==> config.mk <==
export PLATFORM = ihp-sg13g2
export DESIGN_NAME = backend_flush_ctrl
export DESIGN_NICKNAME = d
export VERILOG_FILES = /design/src/rtl/backend_flush_ctrl_pkg.sv /design/src/rtl/backend_flush_ctrl_sat_counter.sv /design/src/rtl/backend_flush_ctrl.sv
export SDC_FILE = /design/constraint.sdc
export NUM_CORES = 1
export LEC_CHECK = 0
export BUFFER_PORTS_ARGS = -buffer_cell sg13g2_buf_2
export CAP_MARGIN = 40
export CORE_MARGIN = 22
export CORE_UTILIZATION = 37
export CTS_CLUSTER_SIZE = 7
export DETAILED_ROUTE_END_ITERATION = 12
export GPL_TIMING_DRIVEN = 1
export RECOVER_POWER = 100
export SLEW_MARGIN = 20
export SYNTH_ARGS = -nofsm -noshare
export SYNTH_HDL_FRONTEND = slang
export SYNTH_SLANG_ARGS = --single-unit
==> constraint.sdc <==
create_clock -name clk -period 1.4 [get_ports clk]
set_clock_uncertainty 0.2 [all_clocks]
set_input_delay 0.07 -clock clk [delete_from_list [all_inputs] [get_ports clk]]
set_output_delay 0.07 -clock clk [all_outputs]
set_load 0.02 [all_outputs]
==> src/rtl/backend_flush_ctrl_pkg.sv <==
// Shared backend definitions for the flush/pause controller.
// Holds the flush FSM state encoding, the hold-counter width and the
// default issue-queue and flush-target counts used by backend blocks.
package backend_flush_ctrl_pkg;

  localparam int unsigned DEFAULT_NUM_IQ     = 3;   // ALU, LSU, MDU
  localparam int unsigned DEFAULT_NUM_STAGES = 16;
  localparam int unsigned HCNT_W             = 4;

  typedef enum logic {
    IDLE = 1'b0,
    HOLD = 1'b1
  } flush_state_e;

endpackage

==> src/rtl/backend_flush_ctrl_sat_counter.sv <==
// Saturating up-counter used for the backend performance counters.
// Ports:
//   clk   - clock
//   clear - synchronous clear (wins over inc)
//   inc   - increment request; ignored once the count is all-ones
//   count - current count
module sat_counter #(
  parameter int unsigned W = 32
) (
  input  logic         clk,
  input  logic         clear,
  input  logic         inc,
  output logic [W-1:0] count
);

  logic [W-1:0] cnt_q;
  logic [W-1:0] cnt_d;

  always_comb begin
    cnt_d = cnt_q;
    if (clear) begin
      cnt_d = '0;
    end else if (inc && (cnt_q != '1)) begin
      cnt_d = cnt_q + W'(1);
    end
  end

  always_ff @(posedge clk) begin
    cnt_q <= cnt_d;
  end

  assign count = cnt_q;

endmodule

==> src/rtl/backend_flush_ctrl.sv <==
// Backend flush and pause controller.
// Generates the pipeline pause chain from queue/ROB/free-list status and a
// zero-latency flush that is held for FLUSH_HOLD cycles after the request,
// signalling rename-map recovery on the final hold cycle.
// Ports:
//   clk, rst              - clock, synchronous active-high reset
//   flush_req             - commit-stage flush request
//   rob_pause_req         - ROB full
//   decode_pause_req      - decode stall request
//   iq_ready              - per-issue-queue space available
//   rename_allocatable    - free list non-empty
//   stage_flush, iq_flush - per-target flush (all bits equal)
//   rename_recover        - restore rename map from committed state
//   pause_*               - pipeline register stalls
//   flush_busy            - flush sequence in progress
//   stall_cycles          - cycles decode was stalled outside a flush
//   flush_count           - flush sequences started
module backend_flush_ctrl
  import backend_flush_ctrl_pkg::*;
#(
  parameter int unsigned NUM_IQ     = DEFAULT_NUM_IQ,
  parameter int unsigned NUM_STAGES = DEFAULT_NUM_STAGES,
  parameter int unsigned FLUSH_HOLD = 1,
  parameter int unsigned CNT_W      = 32
) (
  input  logic                  clk,
  input  logic                  rst,
  input  logic                  flush_req,
  input  logic                  rob_pause_req,
  input  logic                  decode_pause_req,
  input  logic [NUM_IQ-1:0]     iq_ready,
  input  logic                  rename_allocatable,
  output logic [NUM_STAGES-1:0] stage_flush,
  output logic [NUM_IQ-1:0]     iq_flush,
  output logic                  rename_recover,
  output logic                  pause_ib_decode,
  output logic                  pause_decode_rename,
  output logic                  pause_rename,
  output logic                  pause_rename_dispatch,
  output logic                  pause_dispatch_iq,
  output logic                  flush_busy,
  output logic [CNT_W-1:0]      stall_cycles,
  output logic [CNT_W-1:0]      flush_count
);

  localparam logic [HCNT_W-1:0] HOLD_LOAD = HCNT_W'(FLUSH_HOLD);
  localparam logic [HCNT_W-1:0] HCNT_ONE  = HCNT_W'(1);

  flush_state_e      state_q, state_d;
  logic [HCNT_W-1:0] hcnt_q, hcnt_d;

  logic iq_full;
  logic flush_active;
  logic flush_start;
  logic stall_inc;

  // Pause chain: purely combinational, independent of flush state.
  assign iq_full               = ~(&iq_ready);
  assign pause_dispatch_iq     = iq_full;
  assign pause_rename          = rob_pause_req | iq_full;
  assign pause_rename_dispatch = pause_rename;
  assign pause_decode_rename   = pause_rename | ~rename_allocatable;
  assign pause_ib_decode       = pause_decode_rename | decode_pause_req;

  always_ff @(posedge clk) begin
    if (rst) begin
      state_q <= IDLE;
      hcnt_q  <= '0;
    end else begin
      state_q <= state_d;
      hcnt_q  <= hcnt_d;
    end
  end

  always_comb begin
    state_d = state_q;
    hcnt_d  = hcnt_q;
    unique case (state_q)
      IDLE: begin
        if (flush_req) begin
          state_d = HOLD;
          hcnt_d  = HOLD_LOAD;
        end
      end
      HOLD: begin
        if (flush_req) begin
          hcnt_d = HOLD_LOAD;
        end else if (hcnt_q == HCNT_ONE) begin
          state_d = IDLE;
          hcnt_d  = '0;
        end else begin
          hcnt_d = hcnt_q - HCNT_ONE;
        end
      end
      default: begin
        state_d = IDLE;
        hcnt_d  = '0;
      end
    endcase
  end

  // The held portion of the flush is masked during reset so that a reset
  // landing mid-sequence aborts it without a recover pulse; a live
  // flush_req still propagates with zero latency.
  always_comb begin
    logic in_hold;
    logic last_hold;
    in_hold        = (state_q == HOLD) && !rst;
    last_hold      = in_hold && (hcnt_q == HCNT_ONE);
    flush_active   = flush_req | in_hold;
    rename_recover = last_hold && !flush_req;
    // A request on the final hold cycle starts a new sequence rather than
    // extending the current one.
    flush_start    = flush_req && !rst && ((state_q == IDLE) || last_hold);
    stall_inc      = pause_ib_decode && !flush_active;
    stage_flush    = {NUM_STAGES{flush_active}};
    iq_flush       = {NUM_IQ{flush_active}};
    flush_busy     = flush_active;
  end

  sat_counter #(.W(CNT_W)) u_stall_cnt (
    .clk   (clk),
    .clear (rst),
    .inc   (stall_inc),
    .count (stall_cycles)
  );

  sat_counter #(.W(CNT_W)) u_flush_cnt (
    .clk   (clk),
    .clear (rst),
    .inc   (flush_start),
    .count (flush_count)
  );

endmodule

==> results of run 1 <==
where the power goes:
part	switching, mW	internal [mW]
clock	0.579	0.916
combinational	0.150	0.0928
sequential	0.00606	2.69
timing repair:
action | in CTS | in global routing
gates resized for setup | 41 | 24
hold buffers | 5 | 0
setup buffers | 22 | 15
endpoints found under the hold margin | 30 | 0
pin swaps | 54 | 34
setup endpoints to repair | 80 | 86
sequential cells by signal, indices dropped and copies added (netlist names):
name,flops
hcnt_q,4
state_q,1
u_flush_cnt.count,32
u_stall_cnt.count,32
logic make-up (layout without fill, tap and decap cells):
group / Yosys count / after routing / share of synthesized area, %
AOI/OAI and AO/OA: 25 / 25 / 3.45
xor gates and xnor gates: 50 / 50 / 10.8
buffers and inverters: 54 / 331 / 5.63
DFF: 69 / 69 / 50.2
muxes: 2 / 2 / 0.539
other: 1 / 69 / 0.108
and+or+nand+nor: 219 / 219 / 29.3
cell usage in the layout, fill, tap and decap left out, types with 15 or more instances in the layout:
cell type,count
buf_8,27
nand4_1,16
tiehi,69
nor4_2,16
buf_2,50
dfrbpq_1,54
nand2_1,22
buf_1,209
nand3_1,26
xor2_1,17
nor2_1,57
dfrbpq_2,15
nor3_2,23
inv_1,30
xnor2_1,33
metal layers:
metal   vias up  GRT usage [%]
Metal5        -              0
Metal2     1667           16.7
Metal4        0              0
Metal3       54           10.9
Metal1     2073              -
area by class of cell:
type                            instances  area, um^2  share of cell area (%)
Multi-Input combinational cell        296        3360                    32.8
Inverter                               22         132                    1.29
Sequential cell                        69        3410                    33.2
Clock buffer                           21         421                    4.11
Clock inverter                         11        59.9                   0.584
Timing Repair Buffer                  277        2370                    23.1
Tie cell                               69         501                    4.88
per-stage QoR:
step	setup slack (ns)	hold slack (ns)
after floorplan	-0.153	-0.00146
after CTS	-0.136	0.0176
after global routing	-0.243	0.0526
final	-0.147	0.0606
after global placement	-0.148	0.102
after detailed placement	-0.177	0.100
worst min-delay path: cells and delay by family:
kind                   cells  cell delay [ns]
buffers and inverters      2             0.31
and+or+nand+nor            2             0.18
final timing paths:
kind / from / endpoint / slack (ns) / cells past startpoint
worst max register to register: u_flush_cnt.count[5] / u_flush_cnt.count[27] / -0.15 / 9
worst min-delay path: rst / hcnt_q[1] / 0.06 / 4
worst max-delay path: u_flush_cnt.count[5] / u_flush_cnt.count[27] / -0.15 / 9
worst min register to register: u_stall_cnt.count[31] / u_stall_cnt.count[31] / 0.11 / 2
==> metrics, run 1 <==
Crit-path slowest cell dfrbpq_2; Pleak 515 nW; setup TNS -4.19 ns; Mapped Area 0.00673 mm^2; CP Cell Sequence and4_1, and4_1, nand4_1, buf_2, buf_8, buf_1, nor4_2, xnor2_1, nor2_1; status finished with violations; Metal2 Wirelength 8.49 mm; min cycle time layout around 1.5 ns; DR WL Metal4 198 um; routed len/inst ~21 um; fill count a little over 1,000; Clock transition at path regs 0.03 ns; Synth area leaders dfrbpq_1, nor2_1, xnor2_1, nor3_1, xor2_1; sequential-to-total area share from yosys stat 50.2%; H-tree Lvls 4; WS Path Type reg -> reg; NumNets Final between 700 and 800; Yosys reg bits 69; Tcrit/Tclk final 111%; Critical Path RT 1.41 ns; Mapped Cells 420; CP Max Fanout 7; Slew @ Worst Pin 0.289 ns; max-slew violations 0; DR vias/cell about 5.0; top post-synthesis cells by count dfrbpq_1, nor2_1, xnor2_1, buf_1, nor3_1; Final Hold Viols 0; max-fanout violation count 1; first-pass GRT wire length 24.4 mm; Hold Crit Class in -> reg; unrepaired setup endpoints after global routing yes; gr usage total about 6.7%; Pwr per Cell Area 432 mW/mm^2; initial antenna violation count 0; DRT Pass-1 Iters 4; clk root buf buf_4; Detailed Route Iter0 Violations 148; Worst Path Buf+Inv 3; top cell type's share of synthesized area 50.2%; Vias 3,794; # IOs 99; Post-Place Cells 695; CP arrival ~1.6 ns; Clock Sink Count 69; die area ~0.032 mm^2; delay-heaviest family, CP simple AND/OR/NAND/NOR gates; area leader, netlist dfrbpq_1; critical path's largest stage delay 0.18 ns; ANT nets after route 0; Clk Latency, worst-skew pair 0.33 ns; Well Taps 0; Max Used Layer Metal4; violated checks max-fanout violations, negative setup slack; Rel. slew slack between 80% and 90%; synthesized area per cell 16.0 um^2; Final Non-Filler Cells 765; gpl congestion 0.576; Max Fclk 646 MHz; VDD IR max 7330 uV; Inserted Clock Buffers 17; Netlist cell types 30; GR Overflow Total 0; die height 179 um; Core ar. 0.0178 mm^2; count leader, synth dfrbpq_1; post-layout util 57.7%; largest net degree at the start of global routing 17; fraction of layout cells with a size suffix above 1 between 20% and 30%; DRC 0; Pwr Total 4.43 mW; CP endpoint kind flop; Die Wd 179 um; Area Overhead vs Synth 52.3%; Max Cap Violations 0; startpoint types flop; vias in the first global route 3,929; number of port buffers 98; Metal3 Wirelength around 7 mm; effective utilization at floorplan 37.9%; Critical Path Most Common Cell and4_1; ANT cells 0; FP Rows 35; Top FF cell, synth dfrbpq_1; clk buf depth 2; DP HPWL 12.2 mm; TritonCTS clock tree done; final worst slack -0.147 ns; synth warn 1; placed cell area 0.00920 mm^2; design area 0.0103 mm^2; Detailed Route WL 15.8 mm; Setup Viol. Count Final between 60 and 70
No activity file was read; power rests on OpenSTA's default activity.
==> run 2: changes to the inputs <==
Settings changed: ABC_AREA set to 1, GPL_ROUTABILITY_DRIVEN set to 1.
==> run 2 against run 1 <==
Net effect:
- the run still ends with max-fanout violations, negative setup slack unresolved
- routed wire length grew 22%
- largest power group unchanged
- final area increased by 15%
- worst setup slack got worse by 1.2 ns
- critical path type unchanged
- critical endpoint is now u_stall_cnt.count[26]
==> metrics, run 2 <==
status finished with violations; violated checks max-fanout violations, negative setup slack; multi-input logic area about 0.0034 mm^2; Max Cap Violations 0; Rel. slew slack 90.0%; max-fanout violation count 1; top post-synthesis cells by count dfrbpq_1, inv_1, a21oi_1; Top FF cell, synth dfrbpq_1; CP Max Fanout 3; Crit-path slowest cell nor3_2; critical path's largest stage delay ~0.2 ns; Area Overhead vs Synth 62.5%; final worst slack -1.30 ns; # IOs 99; Final Hold Viols 0; Clock Sink Count 69; DRC 0; H-tree Lvls 4; CP Cell Sequence nand2_2, nor3_2, nand3_1, nor2_2, buf_2, nand2_2, nor2_2, nand2_2, buf_2, nor2_2, nand3_1, nor3_2, nand4_1, nor3_2, nand2_2, nor2_2, nand2_2, nor2_2, buf_1, buf_2, nand2_2, nor2_2, nor2b_2, nor3_2; VDD IR max around 6800 uV; WS Path Type reg -> reg; Final Non-Filler Cells 905; Die Wd 184 um; area leader, netlist dfrbpq_1; min cycle time layout 2.70 ns; placed cell area 0.00959 mm^2; GR Overflow Total 0; count leader, synth dfrbpq_1; max-slew violations 0; effective utilization at floorplan 38.1%; CP endpoint kind flop; synthesized area per cell 14.8 um^2; initial antenna violation count 0; first-pass GRT wire length ~30 mm; Setup Viol. Count Final 79; FP Rows 36; most frequent cells in the layout buf_1, buf_2, tiehi; DP HPWL approximately 13 mm; Yosys reg bits 69; pre-CTS WS -1.38 ns; commonest non-fill, non-tap cell in the layout buf_1; ANT nets after route 0; DR vias/cell around 5; fraction of layout cells with a size suffix above 1 approximately a quarter; Post-Place Cells 770; Hold Crit Class in -> reg; Clk Latency, worst-skew pair 0.30 ns; vias in the first global route 4,626; top cell type's share of synthesized area 46.7%; Core ar. 0.0190 mm^2; startpoint types flop; clk buf depth 2; DRT Pass-1 Iters 4; gpl congestion about 0.58; Detailed Route WL 19.3 mm; clk root buf buf_8; Slew @ Worst Pin about 0.25 ns; Tcrit/Tclk final 193%; Max Fclk 370 MHz; ANT cells 0; die area 0.0338 mm^2; largest net degree at the start of global routing 17; NumNets Final 901; Pleak 536 nW; synth warn 1; sequential-to-total area share from yosys stat 46.7%; Vias 4,520; Mapped Area 0.00724 mm^2; Inserted Clock Buffers 17; Well Taps 0; Pwr per Cell Area 496 mW/mm^2; gr usage total between 7 and 8%; unrepaired setup endpoints after global routing yes; Detailed Route Iter0 Violations approximately 210; TritonCTS clock tree done; fill count ~1,000; Clock transition at path regs 0.03 ns; Mapped Cells between 400 and 500; Netlist cell types 27; number of port buffers 98; FF+latch area about 0.0034 mm^2; Synth area leaders dfrbpq_1, xnor2_1, a21oi_1, nand3_1, o21ai_1; die height 184 um; routed len/inst around 21 um; CP arrival 2.67 ns; design area 0.0118 mm^2; Critical Path RT 1.37 ns
## run 2: timing repair
item,CTS,global route
hold buffers,3,1
pin swaps,27,32
endpoints found under the setup margin,80,86
resized for setup,62,59
setup buffers,117,31
hold endpoints to repair,19,11
## run 2: metrics by stage
step	power [mW]	setup TNS (ns)	util, %	hold WS, ns
2_1_floorplan	3.08	-74.81	-	0.0179
3_3_place_gp	3.23	-67.58	50.4	0.102
3_5_place_dp	3.24	-74.62	50.5	0.100
4_1_cts	5.81	-68.96	60.6	0.0929
5_1_grt	6.01	-91.27	61.9	0.0903
6_report	5.83	-77.49	61.9	0.0977
## run 2: logic make-up (layout without fill, tap and decap cells)
group	count (synthesis)	in the layout	share of synthesized area, %
AOI/OAI and AO/OA	90	90	11.4
xor gates and xnor gates	38	38	7.62
buffers and inverters	103	452	11.0
DFF	69	69	46.7
other	1	69	0.100
and+or+nand+nor	187	187	23.2
## run 2: worst max-delay path: cells and delay by family (launching register included)
kind / cells / cell delay, ns
buffers and inverters: 4 / 0.34
flip-flops: 1 / 0.19
AND/OR/NAND/NOR: 20 / 1.85
## run 2: cell type report
class                   instances  area share, %
clock buffers                  21           6.62
multi-input cells             315           28.8
flip-flops and latches         69           28.9
repair buffers                359           27.7
tie cells                      69           4.26
inverters                      61           3.21
clock inverters                11          0.509
## run 2: worst paths after layout
path	startpoint	end	slack (ns)	depth (start not counted)
worst min register to register	u_stall_cnt.count[31]	u_stall_cnt.count[31]	0.1	2
worst max register to register	u_stall_cnt.count[1]	u_stall_cnt.count[26]	-1.30	24
worst max-delay path	u_stall_cnt.count[1]	u_stall_cnt.count[26]	-1.30	24
worst min-delay path	decode_pause_req	u_stall_cnt.count[23]	0.1	6
## run 2: metal layers
| metal | wire [um] | vias up | part of all wire, % | GRT usage (%) |
|---|---|---|---|---|
| Metal5 | 0 | - | 0 | 0 |
| Metal4 | 775 | 0 | 4.0 | 0.455 |
| Metal3 | 8070 | 117 | 42 | 11.4 |
| Metal2 | 10400 | 2016 | 54 | 19.8 |
| Metal1 | - | 2387 | - | - |
## run 2: where the power goes
group / internal [mW] / switching, mW
Combinational: 0.248 / 0.311
Clock: 1.76 / 0.737
Sequential: 2.75 / 0.0211
Total: 4.76 / 1.07
==> run 3: changes to the inputs <==
Settings changed: CTS_BUF_LIST set to sg13g2_buf_4 sg13g2_buf_8 sg13g2_buf_16.
==> run 3 against run 2 <==
Net effect:
- the run still ends with max-fanout violations, negative setup slack unresolved
- sequential share of layout area about the same
- clock power about the same
- register-to-register slack barely moved
- sequential power hardly changed
- critical path type unchanged
- largest cell class unchanged
- largest power group unchanged
==> metrics, run 3 (synthesis gave the netlist of run 2 again) <==
violated checks max-fanout violations, negative setup slack; VDD IR max about 6300 uV; max-slew violations 0; Clock transition at path regs 0.03 ns; most frequent cells in the layout buf_1, inv_1, buf_2; gpl congestion 0.581; critical path's largest stage delay 0.20 ns; post-layout util 61.8%; GR Overflow Total 0; Max Cap Violations 0; Metal3 Wirelength 8.06 mm; DP HPWL 13.0 mm; startpoint types flop; Setup Viol. Count Final roughly 80; FP Rows 36; ANT cells 0; RR Startpoint u_stall_cnt.count[1]; Vias 4,513; commonest non-fill, non-tap cell in the layout buf_1; worst reg-to-reg setup slack -1.30 ns; Die Wd 184 um; Hold Crit Class in -> reg; Tcrit/Tclk final 193%; fill count 1,005; Crit-path slowest cell nor3_2; Switching Share 18.5%; Max Fclk 371 MHz; Comb pwr share under 10%; Clock power frac between 40% and 50%; CP endpoint kind flop; Seq pwr share 47.7%; Detailed Route WL 19.3 mm; die area 0.0338 mm^2; Slew @ Worst Pin about 0.24 ns; Power Internal 4.73 mW; effective utilization at floorplan 38.1%; worst hold endpoint u_stall_cnt.count[23]; Metal2 Wirelength 10.4 mm; CP arrival 2.67 ns; Well Taps 0; WS Path Type reg -> reg; CP Max Fanout 3; Clock Sink Count 69; routed len/inst 21.3 um; pre-CTS WS -1.38 ns; largest net degree at the start of global routing 17; first-pass GRT wire length slightly below 30 mm; initial antenna violation count 0; Detailed Route Iter0 Violations roughly 220; worst hold path depth 6; DRT Pass-1 Iters 4; gr usage total 7.65%; R2R cell count 24; DR vias/cell around 5; CP Cell Sequence nand2_2, nor3_2, nand3_1, nor2_2, buf_2, nand2_2, nor2_2, nand2_2, buf_2, nor2_2, nand3_1, nor3_2, nand4_1, nor3_2, nand2_2, nor2_2, nand2_2, nor2_2, buf_1, buf_2, nand2_2, nor2_2, nor2b_2, nor3_2; Pleak 537 nW; DR WL Metal4 814 um; DRC 0; Area Overhead vs Synth 62.4%; Critical R2R Capture u_stall_cnt.count[26]; max-fanout violation count 1; Inserted Clock Buffers 17; number of port buffers 98; NumNets Final 901; unrepaired setup endpoints after global routing yes; Pwr Total 5.81 mW; final worst slack -1.30 ns; hold path start decode_pause_req; # IOs 99; Clk Latency, worst-skew pair 0.30 ns; Psw 1.07 mW; fraction of layout cells with a size suffix above 1 approximately a quarter; min cycle time layout about 2.7 ns; Pwr per Cell Area roughly 490 mW/mm^2; Rel. slew slack about 90%; Final Hold Viols 0; TritonCTS clock tree done; clk root buf buf_8; H-tree Lvls 4; status finished with violations; clk buf depth 2; die height 184 um; ANT nets after route 0; vias in the first global route between 4,000 and 5,000; Critical Path RT 1.37 ns; Core ar. around 0.019 mm^2
## run 3: cell count changes in the layout (fill, tap and decap cells not counted)
cell,previous run,this run
inv_1,66,70
buf_1,266,262
## run 3: what timing repair did
item                                    4_1_cts  5_1_grt
pin swaps                                    27       32
setup buffers                               117       31
gates resized for setup                      62       59
endpoints found under the hold margin        19       11
endpoints found under the setup margin       80       86
hold buffers                                  3        1
cloned                                        0        0
## run 3: how the worst max path moves through the flow
| stage | start | to | slack (ns) | cells after the start |
|---|---|---|---|---|
| after floorplan | u_flush_cnt.count[0] | u_flush_cnt.count[16] | -1.34 | 19 |
| after CTS | u_flush_cnt.count[1] | u_flush_cnt.count[18] | -1.12 | 19 |
| after global routing | u_stall_cnt.count[1] | u_stall_cnt.count[26] | -1.48 | 24 |
| final | u_stall_cnt.count[1] | u_stall_cnt.count[26] | -1.30 | 24 |
| after detailed placement | u_stall_cnt.count[1] | u_stall_cnt.count[14] | -1.38 | 21 |
| after global placement | u_flush_cnt.count[2] | u_flush_cnt.count[18] | -1.17 | 18 |
## run 3: area by class of cell
type	instances	area [um^2]	share of cell area, %
Clock buffer	17	749	6.38
Multi-Input combinational cell	315	3390	28.9
Timing Repair Buffer	359	3260	27.7
Sequential cell	69	3390	28.9
Inverter	61	377	3.21
Clock inverter	15	81.6	0.695
Tie cell	69	501	4.26
## run 3: layer usage
metal	global-route usage, %	vias to the layer above	part of all wire [%]
Metal5	0	-	0
Metal4	0.455	0	4.2
Metal3	11.4	121	42
Metal2	19.8	2006	54
Metal1	-	2386	-
## run 3: power groups by stage
| stage | clock network (mW) | logic (mW) | registers, mW |
|---|---|---|---|
| after floorplan | 0 | 0.254 | 2.83 |
| after global placement | 0 | 0.444 | 2.79 |
| after detailed placement | 0 | 0.453 | 2.79 |
| after CTS | 2.51 | 0.515 | 2.76 |
| after global routing | 2.61 | 0.605 | 2.77 |
| final | 2.48 | 0.560 | 2.77 |
## run 3: per-stage QoR
stage / TNS (ns) / area, um^2 / instances / hold slack [ns]
final: -77.42 / 11800 / 905 / 0.0976
after global placement: -67.58 / 9590 / 769 / 0.102
after floorplan: -74.81 / 7910 / 556 / 0.0179
after global routing: -91.24 / 11800 / 905 / 0.0903
after detailed placement: -74.62 / 9590 / 770 / 0.100
after CTS: -68.96 / 11500 / 901 / 0.0929
## run 3: critical path: cells and delay by family, from the launching register on
kind	cells	cell delay, ns
buf+inv	4	0.34
flops	1	0.19
simple gates	20	1.84
